File: src/rtl/seg_value_sched.sv
// rtl/seg_value_sched.sv - display value scheduler: heart rate, blinking alert codes, blank gap
// Outputs are registered from next-state values, so they change on the same edge as the state.
module seg_value_sched #(
   parameter logic [23:0] HOLD_CYCLES  = 24'd12_000_000,
   parameter logic [23:0] BLINK_HALF   = 24'd3_000_000,
   parameter logic [23:0] GAP_CYCLES   = 24'd1_200_000,
   parameter logic [27:0] STALE_CYCLES = 28'd36_000_000
) (
   input  logic       clk,
   input  logic       rst_n,
   input  logic       hr_valid,
   input  logic [7:0] hr_value,
   input  logic       alert_req,
   input  logic [7:0] alert_code,
   output logic       alert_ack,
   output logic [7:0] value_out,
   output logic       blank_out,
   output logic [1:0] src_out
);

   typedef enum logic [1:0] {
      S_IDLE    = 2'd0,
      S_SHOW_HR = 2'd1,
      S_ALERT   = 2'd2,
      S_GAP     = 2'd3
   } state_t;

   // A zero parameter behaves as one: its terminal count collapses to 0.
   localparam logic [23:0] HOLD_LAST  = (HOLD_CYCLES  == 24'd0) ? 24'd0 : HOLD_CYCLES  - 24'd1;
   localparam logic [23:0] BLINK_LAST = (BLINK_HALF   == 24'd0) ? 24'd0 : BLINK_HALF   - 24'd1;
   localparam logic [23:0] GAP_LAST   = (GAP_CYCLES   == 24'd0) ? 24'd0 : GAP_CYCLES   - 24'd1;
   localparam logic [27:0] STALE_LAST = (STALE_CYCLES == 28'd0) ? 28'd0 : STALE_CYCLES - 28'd1;

   state_t      state_q, state_d;
   logic [7:0]  hr_q, hr_d;
   logic        hr_seen_q, hr_seen_d;
   logic [7:0]  code_q, code_d;
   logic [27:0] stale_q, stale_d;
   logic [23:0] hold_q, hold_d;
   logic [23:0] blink_q, blink_d;
   logic [23:0] gap_q, gap_d;
   logic        ack_q, ack_d;
   logic [7:0]  value_q, value_d;
   logic        blank_q, blank_d;
   logic [1:0]  src_q, src_d;
   logic        accept;
   logic        blink_flip;

   always_comb begin
      state_d    = state_q;
      hr_d       = hr_q;
      hr_seen_d  = hr_seen_q;
      code_d     = code_q;
      stale_d    = stale_q;
      hold_d     = hold_q;
      blink_d    = blink_q;
      gap_d      = gap_q;
      ack_d      = 1'b0;
      blink_flip = 1'b0;
      accept     = alert_req && (state_q == S_IDLE || state_q == S_SHOW_HR);

      if (hr_valid) begin
         hr_d      = hr_value;
         hr_seen_d = 1'b1;
         stale_d   = 28'd0;
      end

      case (state_q)
         S_IDLE: begin
            if (hr_valid) state_d = S_SHOW_HR;
         end
         S_SHOW_HR: begin
            if (!hr_valid) begin
               if (stale_q == STALE_LAST) begin
                  hr_seen_d = 1'b0;
                  stale_d   = 28'd0;
                  state_d   = S_IDLE;
               end else begin
                  stale_d = stale_q + 28'd1;
               end
            end
         end
         S_ALERT: begin
            if (hold_q == HOLD_LAST) begin
               state_d = S_GAP;
               gap_d   = 24'd0;
            end else begin
               hold_d = hold_q + 24'd1;
               if (blink_q == BLINK_LAST) begin
                  blink_d    = 24'd0;
                  blink_flip = 1'b1;
               end else begin
                  blink_d = blink_q + 24'd1;
               end
            end
         end
         S_GAP: begin
            if (gap_q == GAP_LAST) state_d = hr_seen_d ? S_SHOW_HR : S_IDLE;
            else                   gap_d   = gap_q + 24'd1;
         end
         default: state_d = S_IDLE;
      endcase

      // Alert acceptance overrides both the heart-rate entry and the stale timeout.
      if (accept) begin
         state_d = S_ALERT;
         code_d  = alert_code;
         ack_d   = 1'b1;
         hold_d  = 24'd0;
         blink_d = 24'd0;
      end

      value_d = 8'hFF;
      blank_d = 1'b1;
      case (state_d)
         S_SHOW_HR: begin
            value_d = hr_d;
            blank_d = 1'b0;
         end
         S_ALERT: begin
            value_d = code_d;
            blank_d = (state_q != S_ALERT) ? 1'b0 : (blank_q ^ blink_flip);
         end
         default: ;
      endcase
      src_d = state_d;
   end

   always_ff @(posedge clk or negedge rst_n) begin
      if (!rst_n) begin
         state_q   <= S_IDLE;
         hr_q      <= 8'h00;
         hr_seen_q <= 1'b0;
         code_q    <= 8'h00;
         stale_q   <= 28'd0;
         hold_q    <= 24'd0;
         blink_q   <= 24'd0;
         gap_q     <= 24'd0;
         ack_q     <= 1'b0;
         value_q   <= 8'hFF;
         blank_q   <= 1'b1;
         src_q     <= 2'd0;
      end else begin
         state_q   <= state_d;
         hr_q      <= hr_d;
         hr_seen_q <= hr_seen_d;
         code_q    <= code_d;
         stale_q   <= stale_d;
         hold_q    <= hold_d;
         blink_q   <= blink_d;
         gap_q     <= gap_d;
         ack_q     <= ack_d;
         value_q   <= value_d;
         blank_q   <= blank_d;
         src_q     <= src_d;
      end
   end

   assign alert_ack = ack_q;
   assign value_out = value_q;
   assign blank_out = blank_q;
   assign src_out   = src_q;

endmodule
File: config.mk
export PLATFORM = asap7
export DESIGN_NAME = seg_value_sched
export DESIGN_NICKNAME = d
export VERILOG_FILES = /design/src/rtl/seg_value_sched.sv
export SDC_FILE = /design/constraint.sdc
export NUM_CORES = 1
export LEC_CHECK = 0
export BUFFER_PORTS_ARGS = -buffer_cell BUFx2_ASAP7_75t_R
export CAP_MARGIN = 20
export CORE_MARGIN = 1
export CORE_UTILIZATION = 30
export CORNER = WC
export CTS_BUF_LIST = BUFx2_ASAP7_75t_R
export CTS_CLUSTER_DIAMETER = 15
export DETAILED_ROUTE_END_ITERATION = 12
export PLACE_DENSITY = 0.58
export SLEW_MARGIN = 15
export SYNTH_ARGS = -nofsm -noshare
export SYNTH_HDL_FRONTEND = slang
export SYNTH_SLANG_ARGS = --single-unit
File: constraint.sdc
# times in ps, capacitances in fF
create_clock -name clk -period 825 [get_ports clk]
set_input_delay 206.25 -clock clk [delete_from_list [all_inputs] [get_ports clk]]
set_output_delay 206.25 -clock clk [all_outputs]
set_load 3 [all_outputs]
==> flow_metrics.env <==
export IMPL_outcome="completed"
export IMPL_drt_wl_total_um=1830
export IMPL_grt_pass1_vias=5989
export IMPL_drt_antenna_violating_nets=0
export IMPL_die_x_um=20.3
export IMPL_syn_avg_cell_area_sq_um=0.152
export IMPL_p_clk_share_pct=25.2
export IMPL_num_fill_cells=1571
export IMPL_cts_resized=0
export IMPL_cp_slowest_stage_delay_ps=128
export IMPL_dr_first_iter_drc_count=133
export IMPL_share_seq_of_total_power_pct=44.9
export IMPL_startpoint_type="flop"
export IMPL_ys_top_cells_by_count="DFFASRHQNx1 (129), OR3x1 (52), NAND2x1 (51)"
export IMPL_critPathKind="flop to flop"
export IMPL_worst_pin_slew_ps=235
export IMPL_peakVddDrop_uv=818
export IMPL_clk_pin_slew_ps=62
export IMPL_routedWlPerCell_um=1.92
export IMPL_required_ps=924
export IMPL_vias=6571
export IMPL_row_count=67
export IMPL_drive_gt1_share_pct=24.6
export IMPL_synth_top_area_share_pct=48.9
export IMPL_initial_core_util_pct=30.4
export IMPL_hold_depth=1
export IMPL_die_area_sq_um=411
export IMPL_synth_seq_cells=129
export IMPL_clk_latency_ps=129
export IMPL_postCtsSetupBuffers=0
export IMPL_grt_usage_pct=5.65
export IMPL_num_io_pins=32
export IMPL_hp_start="gap_q[3]"
export IMPL_min_path_type="flop to flop"
export IMPL_gr_total_overflow=0
export IMPL_critical_path_slowest_cell="DFFASRHQNx1"
export IMPL_yosysSeqAreaShare_pct=48.9
export IMPL_syn_inst=659
export IMPL_m2_length_um=783
export IMPL_synth_area_top_cells="DFFASRHQNx1 (49%), OR3x1 (4.5%), NAND2x1 (4.5%)"
export IMPL_synthDistinctLibCells=31
export IMPL_fin_crit_ps=668
export IMPL_yosys_warnings=1
export IMPL_wl_m4_um=132
export IMPL_swShare_pct=39.5
export IMPL_synth_most_common_cell="DFFASRHQNx1"
export IMPL_numCtsBuffers=17
export IMPL_die_h_um=20.3
export IMPL_p_int_mw=0.192
export IMPL_hold_violations=0
export IMPL_crit_path_end_kind="flop"
export IMPL_place_congestion=0.526
export IMPL_comb_power_share_pct=29.9
export IMPL_cts_tree="built"
export IMPL_hpwl_um=1280
export IMPL_port_buffers=31
export IMPL_clockBufferDepth=2
export IMPL_grt_max_degree=71
export IMPL_h_tree_depth=4
export IMPL_async_flop_share_pct=100
export IMPL_fmax_mhz=1500
export IMPL_relSlewSlack_pct=26.7
export IMPL_crit_chain="OR5x1, NOR2x1, AO31x2, BUFx2, OR5x2, XNOR2x1, AND2x2"
export IMPL_route_detailed_drc=0
export IMPL_vias_per_cell=6.87
export IMPL_r2r_start="hold_q[6]"
export IMPL_grt_pass1_wl_um=2990
export IMPL_powerDensity_nw_per_um2=2840
export IMPL_ys_flop_type="DFFASRHQNx1"
export IMPL_fin_nets=829
export IMPL_critPathLaunch="hold_q[6]"
export IMPL_syn_area_sq_um=100
export IMPL_worstPathMaxFanout=28
export IMPL_setup_viol=0
export IMPL_final_period_utilization_pct=81.0
export IMPL_syn_to_final_growth_pct=12.2
export IMPL_pre_cts_slack_ps=166
export IMPL_clock_sinks=129
export IMPL_cts_hold_buffers=0
export IMPL_layout_setup_ws_ps=157
export IMPL_arrival_ps=768
export IMPL_wl_m3_um=889
export IMPL_rr_worst_depth=7
export IMPL_whs_ps=84.9
export IMPL_fin_skew_ps=13.1
export IMPL_rsz0062_at_grt="no"
export IMPL_core_area_sq_um=329
export IMPL_drv_slew=0
export IMPL_diodes=0
export IMPL_leakagePower_nw=1050
export IMPL_cts_root_buffer="BUFx2"
export IMPL_fin_setup_tns_ps=0
export IMPL_p_switching_mw=0.126
export IMPL_yosysTopAreaCell="DFFASRHQNx1"
export IMPL_dr_pass1_iters=3
export IMPL_cap_violations=0
## state kept, by name, indices dropped and copies added, names as in the netlist
name	count
blink_q	24
gap_q	24
hold_q	24
hr_q	8
alert_ack	1
stale_q	28
blank_out	1
value_out	8
code_q	8
hr_seen_q	1
src_out	2
## metrics by stage
stage,cells,power [mW],utilization (%),instance area (sq um)
2_1_floorplan,787,0.224,-,106
3_3_place_gp,924,0.242,33.4,110
3_5_place_dp,924,0.243,33.4,110
4_1_cts,956,0.322,34.1,112
5_1_grt,956,0.334,34.1,112
6_report,956,0.319,34.1,112
## critical path: cells and delay by family (launching register included)
family / cells / cell delay, ps
buf+inv: 1 / 118
simple gates: 4 / 257
compound gates: 1 / 95
xor+xnor: 1 / 33
flops: 1 / 128
## power by group through the flow
| stage | combinational, mW | sequential, mW | clock [mW] |
|---|---|---|---|
| finish | 0.0952 | 0.143 | 0.0804 |
| global route | 0.102 | 0.145 | 0.0874 |
| CTS | 0.0959 | 0.144 | 0.0825 |
| detailed placement | 0.0959 | 0.147 | 0 |
| global placement | 0.0951 | 0.147 | 0 |
| floorplan | 0.0806 | 0.143 | 0 |
## per-layer routing
metal	part of all wire, %	global-route usage, %
M2	43	13.8
M3	48	10.7
M4	7.2	1.81
M5	1.5	1.36
M6	0	0
M7	0	0
## layout make-up
class | count | area, sq um | area share (%)
Tie cell | 129 | 5.64 | 5.03
Clock buffer | 17 | 1.24 | 1.10
Timing Repair Buffer | 40 | 2.96 | 2.64
Tap cell | 134 | 3.91 | 3.48
Sequential cell | 129 | 48.9 | 43.6
Clock inverter | 15 | 1.17 | 1.04
Multi-Input combinational cell | 445 | 46.4 | 41.3
Inverter | 47 | 2.06 | 1.83
## path summary, 6_finish.rpt
kind | end | slack, ps
hold / removal | gap_q[3] | 85
setup / recovery | hold_q[19] | 157
hold reg to reg | gap_q[3] | 85
min in group asynchronous | blink_q[13] | 102
setup reg to reg | hold_q[19] | 157
max in group asynchronous | gap_q[20] | 519
## placed cells by master, fill, tap and decap left out, types with 5 or more instances in the layout
cell type	instances
AND2x2	41
AND5x1	6
AO221x1	7
XOR2x2	23
OR4x1	35
OA21x2	22
NOR3x1	6
OR3x1	52
INVx1	47
BUFx2	56
NOR2x1	12
XNOR2x2	7
AOI21x1	14
DFFASRHQNx1	129
OA211x2	8
INVx3	5
AO21x1	24
NAND2x1	51
OAI21x1	34
AND3x1	47
AND4x1	5
OR5x1	17
TIEHIx1	129
OR2x2	19
## kinds of logic after synthesis
kind of cell    synth area share, %
simple gates                   28.0
compound gates                 13.3
buf+inv                        4.75
xor+xnor                       4.98
other cells                  0.0437
flops                          48.9
(Power assumes the default switching activity.)
